**src/rtl/vgaram_map_writer.sv**
```systemverilog
// Write-side master for the display tile RAM: fills the level pattern after reset/clear,
// then performs read-modify-write digs on single tiles and reports gem collection.
module vgaram_map_writer #(
  parameter logic [3:0]  TOP_TILE    = 4'h0,
  parameter logic [3:0]  DIRT_TILE   = 4'h1,
  parameter logic [3:0]  TUNNEL_TILE = 4'h2,
  parameter logic [3:0]  GEM_TILE    = 4'h3,
  parameter int unsigned TILE_SHIFT  = 6
) (
  input  logic       clk100m,
  input  logic       reset,
  input  logic       clear_map,
  input  logic       dig_req,
  input  logic [9:0] dig_posx,
  input  logic [9:0] dig_posy,
  output logic       dig_ack,
  output logic       gem_pulse,
  output logic       busy,
  output logic       init_done,
  output logic       vgaram_we,
  output logic [7:0] vgaram_addra,
  output logic [3:0] vgaram_dina,
  input  logic [3:0] vgaram_douta
);

  typedef enum logic [2:0] {
    S_INIT,
    S_IDLE,
    S_RD_WAIT,
    S_RD_DATA,
    S_ACK
  } state_t;

  state_t     state_q;
  logic [7:0] cnt_q;
  logic       we_q;
  logic [7:0] addr_q;
  logic [3:0] dina_q;
  logic       ack_q;
  logic       gem_q;
  logic       busy_q;
  logic       done_q;

  logic [3:0] pat_d;
  logic [7:0] idx_d;

  function automatic logic [3:0] init_pattern(input logic [7:0] a);
    if (a[7:4] == 4'd0) return TOP_TILE;
    if ((a[7:4] >= 4'd2) && (a[5:4] == 2'b11) && (a[1:0] == 2'b10)) return GEM_TILE;
    return DIRT_TILE;
  endfunction

  always_comb begin
    pat_d = init_pattern(cnt_q);
    idx_d = {dig_posy[TILE_SHIFT+3 -: 4], dig_posx[TILE_SHIFT+3 -: 4]};
  end

  always_ff @(posedge clk100m) begin
    if (reset) begin
      state_q <= S_INIT;
      cnt_q   <= '0;
      we_q    <= 1'b0;
      addr_q  <= '0;
      dina_q  <= '0;
      ack_q   <= 1'b0;
      gem_q   <= 1'b0;
      busy_q  <= 1'b1;
      done_q  <= 1'b0;
    end else begin
      we_q  <= 1'b0;
      ack_q <= 1'b0;
      gem_q <= 1'b0;
      case (state_q)
        S_INIT: begin
          we_q   <= 1'b1;
          addr_q <= cnt_q;
          dina_q <= pat_d;
          cnt_q  <= cnt_q + 8'd1;
          done_q <= 1'b0;
          busy_q <= (cnt_q != 8'hFF);
          if (cnt_q == 8'hFF) state_q <= S_IDLE;
        end
        S_IDLE: begin
          busy_q <= 1'b0;
          done_q <= 1'b1;
          if (clear_map) begin
            busy_q  <= 1'b1;
            done_q  <= 1'b0;
            state_q <= S_INIT;
          // dig_ack is visible during the first IDLE cycle while the requester still
          // holds dig_req; skipping that cycle prevents re-accepting the same request.
          end else if (dig_req && !ack_q) begin
            addr_q  <= idx_d;
            busy_q  <= 1'b1;
            state_q <= S_RD_WAIT;
          end
        end
        S_RD_WAIT: state_q <= S_RD_DATA;
        S_RD_DATA: begin
          if ((vgaram_douta == DIRT_TILE) || (vgaram_douta == GEM_TILE)) begin
            we_q   <= 1'b1;
            dina_q <= TUNNEL_TILE;
            gem_q  <= (vgaram_douta == GEM_TILE);
          end
          state_q <= S_ACK;
        end
        S_ACK: begin
          ack_q   <= 1'b1;
          busy_q  <= 1'b0;
          state_q <= S_IDLE;
        end
        default: state_q <= S_INIT;
      endcase
    end
  end

  assign dig_ack      = ack_q;
  assign gem_pulse    = gem_q;
  assign busy         = busy_q;
  assign init_done    = done_q;
  assign vgaram_we    = we_q;
  assign vgaram_addra = addr_q;
  assign vgaram_dina  = dina_q;

endmodule

```
**config.mk**
```make
export PLATFORM = asap7
export DESIGN_NAME = vgaram_map_writer
export DESIGN_NICKNAME = d
export VERILOG_FILES = /design/src/rtl/vgaram_map_writer.sv
export SDC_FILE = /design/constraint.sdc
export NUM_CORES = 1
export LEC_CHECK = 0
export BUFFER_PORTS_ARGS = -buffer_cell BUFx2_ASAP7_75t_R
export CAP_MARGIN = 30
export CORE_MARGIN = 1
export CORE_UTILIZATION = 53
export CORNER = BC
export CTS_CLUSTER_SIZE = 10
export DETAILED_ROUTE_END_ITERATION = 6
export PLACE_DENSITY = 0.83
export SLEW_MARGIN = 20
export SYNTH_ARGS = -nofsm -noshare
export SYNTH_HDL_FRONTEND = slang
export SYNTH_SLANG_ARGS = --single-unit
```
**constraint.sdc**
```tcl
# times in ps, capacitances in fF
create_clock -name clk100m -period 205 [get_ports clk100m]
set_input_delay 30.75 -clock clk100m [delete_from_list [all_inputs] [get_ports clk100m]]
set_output_delay 30.75 -clock clk100m [all_outputs]
set_load 10 [all_outputs]
```
-- After elaboration in Yosys (flattened, before gate mapping)
Index checks and enable logic that the tools add are counted.
- eq/ne operators: 15
- $lt $le $gt $ge: 1
- muxes and demuxes: 24
- add/sub/neg operators: 1
- bitwise logic cells: 2
- reductions and logical operators: 14
- operators with widths (kind ; number):
    4-bit 2-to-1 mux ; 5
    8-bit 2-to-1 mux ; 2
    8-bit case mux with 2 select lines ; 1
    3-bit case mux with 5 select lines ; 1
    3-bit 2-to-1 mux ; 3
    8-bit by 1-bit adder with 8-bit output, second input constant ; 1
    8-bit equality test, second input constant ; 1
    1-bit 2-to-1 mux ; 8
    2-bit inequality test, second input constant ; 4
    8-bit inequality test, second input constant ; 1
    4-bit case mux with 2 select lines ; 1
    3-bit by 2-bit equality test with 1-bit output, second input constant ; 2
    2-bit equality test, second input constant ; 2
    4-bit by 1-bit equality test with 1-bit output, second input constant ; 1
    4-bit by 2-bit equality test with 1-bit output, second input constant ; 1
    4-bit by 2-bit greater-or-equal comparator with 1-bit output, second input constant ; 1
    4-bit zero test ; 1
    1-bit case mux with 2 select lines ; 2
    2-bit AND reduction ; 2
    2-bit nonzero test ; 2
    3-bit by 1-bit equality test with 1-bit output, second input constant ; 1
    3-bit equality test, second input constant ; 1
    1-bit logical AND ; 3
    3-bit zero test ; 1
    other kinds (8) ; 9
- register bits: 28
- output and inout port bits: 17
- logic and storage cells: 66

-- Longest topological paths before layout
Gate-level depths: netlist of run 1.
- word-level depth: 8
- depth in mapped cells: 6

-- Worst setup path before layout of run 1
Ideal clock, no wire load.
- path kind: reg2reg
- start point: register cnt_q[1]
- end point: register busy_q, in the netlist busy
- setup slack: 19.5 ps
- period minus slack after synthesis: 185.5 ps
- arrival time: 176.6 ps
- cell stages (with the launch flop): 5
- data required time: 196.2 ps
- cells stage by stage: DFFHQNx1 > OR4x2 > OR5x1 > OA211x2 > OR3x2
- word-level cells in the longest chain between the ends: 2
- RTL lines (element ; RTL line ; source):
    from (decl) ; 35 ; logic [7:0] cnt_q;
    from (signal assigned) ; 78 ; cnt_q <= cnt_q + 8'd1;
    8-bit inequality test ; 80 ; busy_q <= (cnt_q != 8'hFF);
    1-bit case mux with 3 select lines ; 73 ; case (state_q)
    to (signal assigned) ; 80 ;
    to (decl) ; 41 ; logic busy_q;
Every way passes these cells.
A chain may end at the register's enable or synchronous reset.

-- Worst setup path in the final report of run 1
- start point: register state_q[1]
- end point: register cnt_q[5]
- word-level cells in the longest chain between the ends: 1
- RTL lines (element ; RTL line ; source):
    from (decl) ; 34 ; state_t state_q;
    from (signal assigned) ; 60 ; state_q <= S_INIT;
    from (signal assigned) ; 81 ; if (cnt_q == 8'hFF) state_q <= S_IDLE;
    from (signal assigned) ; 89 ; state_q <= S_INIT;
    3-bit zero test ; 73 ;
Every way passes these cells.

==> metrics, run 1 <==
maxcap violations=0; top cells by area, synth=DFFHQNx1 (37%), OAI21x1 (6.8%), AND3x1 (6.4%); cts bufs inserted=3; Pleak=14.9 nW; worst hold slack=1.22 ps; Syn Area/Cell=0.121 µm²; CTS Buffer Depth=2; post-synth top area share=37.0%; Worst Path Buf+Inv=0; Hold WC Path Type=in2reg; placed instance count=234; Sw Pwr=0.0835 mW; Crit path max-delay family=simple AND/OR/NAND/NOR gates; Worst Skew=2.74 ps; largest fanout on the critical path=10; Slew Viols, Final=0; Placed Area=23.4 µm²; Final nets=223; Sw Share=26.5%; row cnt=22; Critical Path Stages=4; Final setup viols=0; gr ovfl total=0; die width=8.22 µm; Synth Warn #=1; R2R depth=4; share of cells above drive strength 1=31.1%; Die H=8.22 µm; vias in the first global route=1538; dpl hpwl=271 µm; CTS sink count=26; # DRC=0; status=complete, no violations; part of the power in registers=61.8%; First-pass DRT Iterations=3; Total Routed Length=360 µm; GR Util All Layers=6.73%; clk slew on worst S/H paths=30 ps; vias=1511; Worst-Skew Late Latency=36 ps; post-synthesis sequential area ratio=37.0%; pre-CTS WS=16.6 ps; largest stage delay on the critical path=67 ps; Antenna Cells=0; Total Neg Setup Slack=0 ps; Internal=0.232 mW; Final GP Congestion=0.477; pin count of the biggest net entering global routing=25; Die Area=67.6 µm²; final hold violation count=0; Syn-to-layout area delta=15.1%; final worst slack=15.7 ps; global-route wire length before repair=607 µm; Yosys reg bits=26; Final ANT Viol Nets=0; DR iter-0 viols=40; Comb pwr share=14.3%; RSZ-0062 raised after global routing=false; Tcrit/Tclk final=92.4%; f_max=5280 MHz; worst hold path depth=2; relative slew slack=67.8%; VDD IR max=4.29 mV; Ports=45; Tot Pwr=0.316 mW; setup repair bufs after CTS=0; htree depth=1; design area=23.6 µm²; crit start category=register; Req. time, crit path=234 ps; Mapped Area=20.5 µm²; Initial Util=56.1%; area leader, netlist=DFFHQNx1; port buffer count=30; post-CTS sizing=0; Post-Syn Instances=169; clock power share=23.9%; Setup CP Type=reg2reg; hold_buf cts=0; commonest non-fill, non-tap cell in the layout=BUFx2; commonest cells after routing, fill and taps aside=BUFx2 (33), DFFHQNx1 (26), INVx1 (20); drt wl/cell=1.52 µm; CP max stage cell=DFFHQNx1; CTS tree=done; Util after Layout=64.6%; Tmin final=189 ps; final std cells w/o fill=237; synth unique cells=26; Root Buffer=BUFx2; CP Cell Sequence=NAND3x1 -> OR3x4 -> XOR2x2 -> AND2x2; CP Data Arrival Time=218 ps; Vias/cell=6.38; Cell Pwr Density=13400 mW/mm²; CP Capture Type=register; Worst-Margin Slew=103 ps; core box area=36.6 µm²
## layer usage
layer  vias up  GRT usage [%]  routed length (µm)
M1         627              -                   -
M2         773           14.0                 130
M3          87           13.8                 180
M4          24           1.97                  29
M5           0           3.16                  19
M6           0              0                   0
M7           -              0                   0
## power groups by stage
| stage | Sequential, mW | Combinational (mW) | Clock [mW] |
|---|---|---|---|
| after detailed placement | 0.203 | 0.0450 | 0 |
| after global routing | 0.195 | 0.0468 | 0.0800 |
| after CTS | 0.195 | 0.0452 | 0.0758 |
| final | 0.195 | 0.0451 | 0.0753 |
| after floorplan | 0.204 | 0.0333 | 0 |
| after global placement | 0.203 | 0.0445 | 0 |
## state kept, by name (all words and copies together), names as in the netlist
name and cells:
cnt_q 8, vgaram_addra 8, state_q 3, vgaram_dina 2, busy 1, dig_ack 1
gem_pulse 1, init_done 1, vgaram_we 1
## final cells by class
cell class | count | area, µm²
multi-input combinational | 105 | 10.7
tie | 2 | 0.0875
tap | 44 | 1.28
sequential | 26 | 7.58
fill | 197 | 13.0
timing repair buffer | 37 | 2.86
clock buffer | 3 | 0.219
inverter | 20 | 0.875
## kinds of logic after synthesis
logic type                count (synthesis)  synth area share (%)
and+or+nand+nor                          58                  27.0
AOI/OAI and AO/OA                        44                  22.8
buffers and inverters                    37                  10.7
DFF                                      26                  37.0
xor gates and xnor gates                  3                  2.35
other                                     1                 0.213
## synthesized netlist by cell type (all sizes together)
cell,n
NOR2,4
OA21,3
OR4,13
TIELO,1
OR5,2
AND2,5
AOI21,9
OR3,7
AOI22,1
NAND2,6
INV,20
NAND3,1
DFFHQN,26
OAI21,12
OA211,4
AND3,15
AND4,4
OR2,1
XOR2,2
XNOR2,1
AO21,15
BUF,17
## path summary, 6_finish.rpt
path | from | endpoint | slack [ps]
setup / recovery | state_q[1]$_SDFFE_PP0P_ | cnt_q[5]$_SDFFE_PP0P_ | 16
hold / removal | vgaram_douta[1] | gem_pulse$_SDFF_PP0_ | 1
setup reg to reg | state_q[1]$_SDFFE_PP0P_ | cnt_q[5]$_SDFFE_PP0P_ | 16
hold reg to reg | vgaram_dina[0]$_SDFFE_PP0P_ | vgaram_dina[0]$_SDFFE_PP0P_ | 47
(Power assumes the default switching activity.)
==> inputs of run 2 (changes only) <==
--- a/config.mk
+++ b/config.mk
@@ -13,7 +13,7 @@
 export CTS_CLUSTER_SIZE = 10
 export DETAILED_ROUTE_END_ITERATION = 6
 export PLACE_DENSITY = 0.83
-export SLEW_MARGIN = 20
+export RECOVER_POWER = 25
 export SYNTH_ARGS = -nofsm -noshare
 export SYNTH_HDL_FRONTEND = slang
 export SYNTH_SLANG_ARGS = --single-unit
==> run 2 against run 1 <==
Clock-buffer cell count unchanged. Largest cell class unchanged. Power increased by 0.19%. Die area unchanged. Critical endpoint unchanged. Highest routed layer unchanged. Combinational power about the same. Non-clock buffer count unchanged. Flip-flop and latch count unchanged. Global-route usage unchanged. Wire length unchanged. Clock skew increased by 0.32 ps. Fmax increased by 0.29%.
==> metrics, run 2 (synthesis results as in run 1) <==
Placed Area=23.4 µm² (unchanged); CP Data Arrival Time=218 ps (about the same); Syn-to-layout area delta=14.7%; Worst Skew=3.06 ps (+0.321 ps); Antenna Cells=0 (unchanged); post-CTS sizing=0 (unchanged); Req. time, crit path=234 ps (about the same); filler cell count=197 (unchanged); clk slew on worst S/H paths=31 ps (about the same); crit start category=register; Final nets=223 (unchanged); Tmin final=189 ps (-0.551 ps); Sw Pwr=0.0841 mW (+0.71%); relative slew slack=67.8% (+0.086 points); Slew Viols, Final=0 (unchanged); Tcrit/Tclk final=92.1% (-0.27 points); setup repair bufs after CTS=0 (unchanged); largest fanout on the critical path=10 (unchanged); f_max=5300 MHz (+0.29%); placed instance count=234 (unchanged); Hold WC Path Type=in2reg; RSZ-0062 raised after global routing=false; Root Buffer=BUFx2; Die H=8.22 µm (unchanged); vias in the first global route=1538 (unchanged); clock power share=24.0% (about the same); commonest non-fill, non-tap cell in the layout=BUFx2; Worst-Margin Slew=103 ps (-0.277 ps); Pleak=14.7 nW (-1.4%); status=complete, no violations; pre-CTS WS=16.6 ps (unchanged); # DRC=0 (unchanged); Worst-Skew Late Latency=37 ps (about the same); Setup CP Type=reg2reg; gr ovfl total=0 (unchanged); CTS sink count=26 (unchanged); maxcap violations=0 (unchanged); core box area=36.6 µm² (unchanged); Final ANT Viol Nets=0 (unchanged); pin count of the biggest net entering global routing=25 (unchanged); internal reg-to-reg setup slack=16 ps (about the same); cts bufs inserted=3 (unchanged); Total Neg Setup Slack=0 ps (unchanged); Internal=0.232 mW (about the same); global-route wire length before repair=607 µm (unchanged); design area=23.5 µm² (-0.31%); CTS Buffer Depth=2 (unchanged); htree depth=1 (unchanged); Comb pwr share=14.3% (about the same); CP Capture Type=register; Cell Pwr Density=13400 mW/mm² (+0.50%); First-pass DRT Iterations=5 (+2); Die Area=67.6 µm² (unchanged); Initial Util=56.1% (unchanged); commonest cells after routing, fill and taps aside=BUFx2 (34), DFFHQNx1 (26), INVx1 (20); final worst slack=16.2 ps (+0.551 ps); part of the power in registers=61.7% (about the same); drt wl/cell=1.52 µm (unchanged); CTS tree=done; DR iter-0 viols=32 (-20%); vias=1530 (+1.3%); share of cells above drive strength 1=31.1% (unchanged); Final setup viols=0 (unchanged); final hold violation count=0 (unchanged); Final GP Congestion=0.477 (unchanged); port buffer count=30 (unchanged); hold_buf cts=0 (unchanged); Total Routed Length=360 µm (unchanged); final std cells w/o fill=237 (unchanged); Ports=45 (unchanged); row cnt=22 (unchanged); VDD IR max=4.30 mV (about the same); dpl hpwl=271 µm (unchanged); Sw Share=26.6% (+0.14 points); GR Util All Layers=6.73% (unchanged); die width=8.22 µm (unchanged); Vias/cell=6.46 (+1.3%)
## run 2: cell count changes in the layout (fill, tap and decap cells not counted)
cell    before  now
BUFx2       33   34
BUFx6f       1    0
## run 2: critical path: stages, from the launching register on
cell and delay, ps:
DFFHQNx1 67, NAND3x1 31, OR3x4 42, XOR2x2 25, AND2x2 14
## run 2: final timing paths
| check | from | end | depth (start not counted) |
|---|---|---|---|
| setup / recovery | state_q[1]$_SDFFE_PP0P_ | cnt_q[5]$_SDFFE_PP0P_ | 4 |
| hold / removal | vgaram_douta[1] | gem_pulse$_SDFF_PP0_ | 2 |
| setup reg to reg | state_q[1]$_SDFFE_PP0P_ | cnt_q[5]$_SDFFE_PP0P_ | 4 |
| hold reg to reg | vgaram_dina[0]$_SDFFE_PP0P_ | vgaram_dina[0]$_SDFFE_PP0P_ | 2 |
## run 2: per-layer routing
metal  vias up  wire [µm]  part of all wire [%]  GRT usage [%]
M3          77        182                    51           13.8
M1         627          -                     -              -
M6           0          0                     0              0
M4          26         28                   7.8           1.97
M2         800        130                    36           14.0
M7           -          0                     0              0
M5           0         20                   5.6           3.16
## run 2: layout make-up
class	count	area (µm²)	share of cell area, %
multi-input combinational	105	10.7	45.5
sequential	26	7.58	32.2
timing repair buffer	37	2.78	11.8
tap	44	1.28	5.45
inverter	20	0.875	3.72
clock buffer	3	0.219	0.929
tie	2	0.0875	0.372
## run 2: stage by stage
stage               power, mW  hold WS [ps]  utilization (%)
finish                  0.316         0.873             64.4
global route            0.322        0.0342             64.4
CTS                     0.316          1.26             64.6
detailed placement      0.248          42.9             64.0
global placement        0.247          42.8             64.0
floorplan               0.237          25.5                -
## run 2: power by group through the flow
stage	clock, mW	combinational (mW)	sequential (mW)
6_report	0.0759	0.0451	0.195
3_3_place_gp	0	0.0445	0.203
5_1_grt	0.0800	0.0468	0.195
3_5_place_dp	0	0.0450	0.203
4_1_cts	0.0758	0.0452	0.195
2_1_floorplan	0	0.0333	0.204
==> inputs of run 3 (changes only) <==
--- a/config.mk
+++ b/config.mk
@@ -14,6 +14,7 @@
 export DETAILED_ROUTE_END_ITERATION = 6
 export PLACE_DENSITY = 0.83
 export RECOVER_POWER = 25
+export SETUP_SLACK_MARGIN = 30.0
 export SYNTH_ARGS = -nofsm -noshare
 export SYNTH_HDL_FRONTEND = slang
 export SYNTH_SLANG_ARGS = --single-unit
==> run 3 against run 2 <==
Hold slack lost 0.47 ps. Combinational power about the same. Critical path depth is the same. Fmax rose by 3.3%. Sequential share of layout area down 0.79 points. Register-to-register slack better by 6 ps. Clock-buffer cell count up 1. Sequential power hardly changed. Non-clock buffer count is 5 higher. Critical path type unchanged. Largest power group unchanged.
==> metrics, run 3 (synthesis results as in run 1) <==
Final setup viols=0 (unchanged); relative slew slack=66.0% (-1.8 points); M4 WL post-DR=27 µm (-3.6%); worst hold slack=0.399 ps (-0.474 ps); DR iter-0 viols=26 (-19%); vias=1555 (+1.6%); CTS Buffer Depth=2 (unchanged); CP max stage cell=DFFHQNx1; maxcap violations=0 (unchanged); Req. time, crit path=234 ps (about the same); port buffer count=30 (unchanged); commonest non-fill, non-tap cell in the layout=BUFx2; Tmin final=183 ps (-6.09 ps); row cnt=22 (unchanged); design area=24.2 µm² (+2.7%); Vias/cell=6.40 (-0.88%); vias in the first global route=1509 (-1.9%); routed wl M3=179 µm (-1.6%); core box area=36.6 µm² (unchanged); final std cells w/o fill=243 (+2.5%); CP Capture Type=register; final hold violation count=0 (unchanged); Total Neg Setup Slack=0 ps (unchanged); Syn-to-layout area delta=17.8%; largest stage delay on the critical path=60 ps (-7 ps); Die Area=67.6 µm² (unchanged); Final nets=228 (+2.2%); Tcrit/Tclk final=89.1% (-3.0 points); Placed Area=23.3 µm² (-0.31%); Root Buffer=BUFx2; clk slew on worst S/H paths=33 ps (+2 ps); global-route wire length before repair=630 µm (+3.8%); CP Cell Sequence=NAND3x1 -> OR3x4 -> XOR2x2 -> AND2x2; Worst-Margin Slew=109 ps (+5.79 ps); pin count of the biggest net entering global routing=25 (unchanged); Setup CP Type=reg2reg; Util after Layout=66.1% (+1.8 points); f_max=5470 MHz (+3.3%); VDD IR max=4.45 mV (+3.6%); Die H=8.22 µm (unchanged); status=complete, no violations; die width=8.22 µm (unchanged); Pleak=15.9 nW (+7.7%); largest fanout on the critical path=10 (unchanged); final worst slack=22.3 ps (+6.09 ps); Slew Viols, Final=0 (unchanged); internal reg-to-reg setup slack=22 ps (+6 ps); gr ovfl total=0 (unchanged); Total Routed Length=365 µm (+1.4%); Antenna Cells=0 (unchanged); Tot Pwr=0.332 mW (+5.0%); commonest cells after routing, fill and taps aside=BUFx2 (33), DFFHQNx1 (25), INVx1 (20); Ports=45 (unchanged); cts bufs inserted=3 (unchanged); CTS tree=done; pre-CTS WS=17.9 ps (+1.33 ps); Hold WC Path Type=in2reg; Final GP Congestion=0.480 (+0.59%); Cell Pwr Density=13700 mW/mm² (+2.2%); CTS sink count=26 (unchanged); routed length on M2=134 µm (+3.1%); drt wl/cell=1.50 µm (-1.1%); crit start category=register; # DRC=0 (unchanged); hold_buf cts=0 (unchanged); Initial Util=56.1% (unchanged); htree depth=1 (unchanged); share of cells above drive strength 1=33.7% (+2.6 points); First-pass DRT Iterations=2 (-3); Worst Skew=3.34 ps (+0.283 ps); dpl hpwl=263 µm (-2.7%); placed instance count=233 (-0.43%); GR Util All Layers=6.96% (+0.24 points); CP Data Arrival Time=212 ps (-6 ps); Worst-Skew Late Latency=37 ps (about the same); Final ANT Viol Nets=0 (unchanged); RSZ-0062 raised after global routing=true
## run 3: cell types whose count changed in the layout (fill, tap and decap cells not counted), sizes merged
cell  previous run  this run
BUF             40        46
## run 3: worst max-delay path, delay by kind of cell, from the launching register on
kind	cells	cell delay [ps]
and+or+nand+nor	3	87
xor gates and xnor gates	1	25
DFF	1	60
## run 3: power by group
| group | switching, mW | leakage, nW | internal [mW] |
|---|---|---|---|
| clock | 0.0593 | 0.217 | 0.0318 |
| combinational | 0.0262 | 11.4 | 0.0190 |
| sequential | 0.00228 | 4.26 | 0.193 |
## run 3: metal layers
metal	GRT usage, %	up-vias	part of all wire, %
M7	0	-	0
M6	0	0	0
M5	3.03	0	6.3
M4	1.72	24	7.4
M3	13.7	81	49
M2	15.6	812	37
M1	-	638	-
## run 3: final cells by class
cell class	instances	area [µm²]
well taps	44	1.28
multi-input cells	105	10.7
repair buffers	42	3.30
tie cells	2	0.0875
inverters	20	0.875
clock buffers	4	0.335
flip-flops and latches	26	7.60
fillers	180	12.4
## run 3: worst paths after layout
path                          startpoint                           to  cells past startpoint
min reg2reg  vgaram_dina[0]$_SDFFE_PP0P_  vgaram_dina[0]$_SDFFE_PP0P_                      2
max reg2reg      state_q[0]$_SDFFE_PP0P_        cnt_q[5]$_SDFFE_PP0P_                      4
min                      vgaram_douta[1]         gem_pulse$_SDFF_PP0_                      2
max              state_q[0]$_SDFFE_PP0P_        cnt_q[5]$_SDFFE_PP0P_                      4
## run 3: what timing repair did
action,4_1_cts,5_1_grt
resized for setup,2,1
setup buffers,2,4
endpoints found under the setup margin,4,5
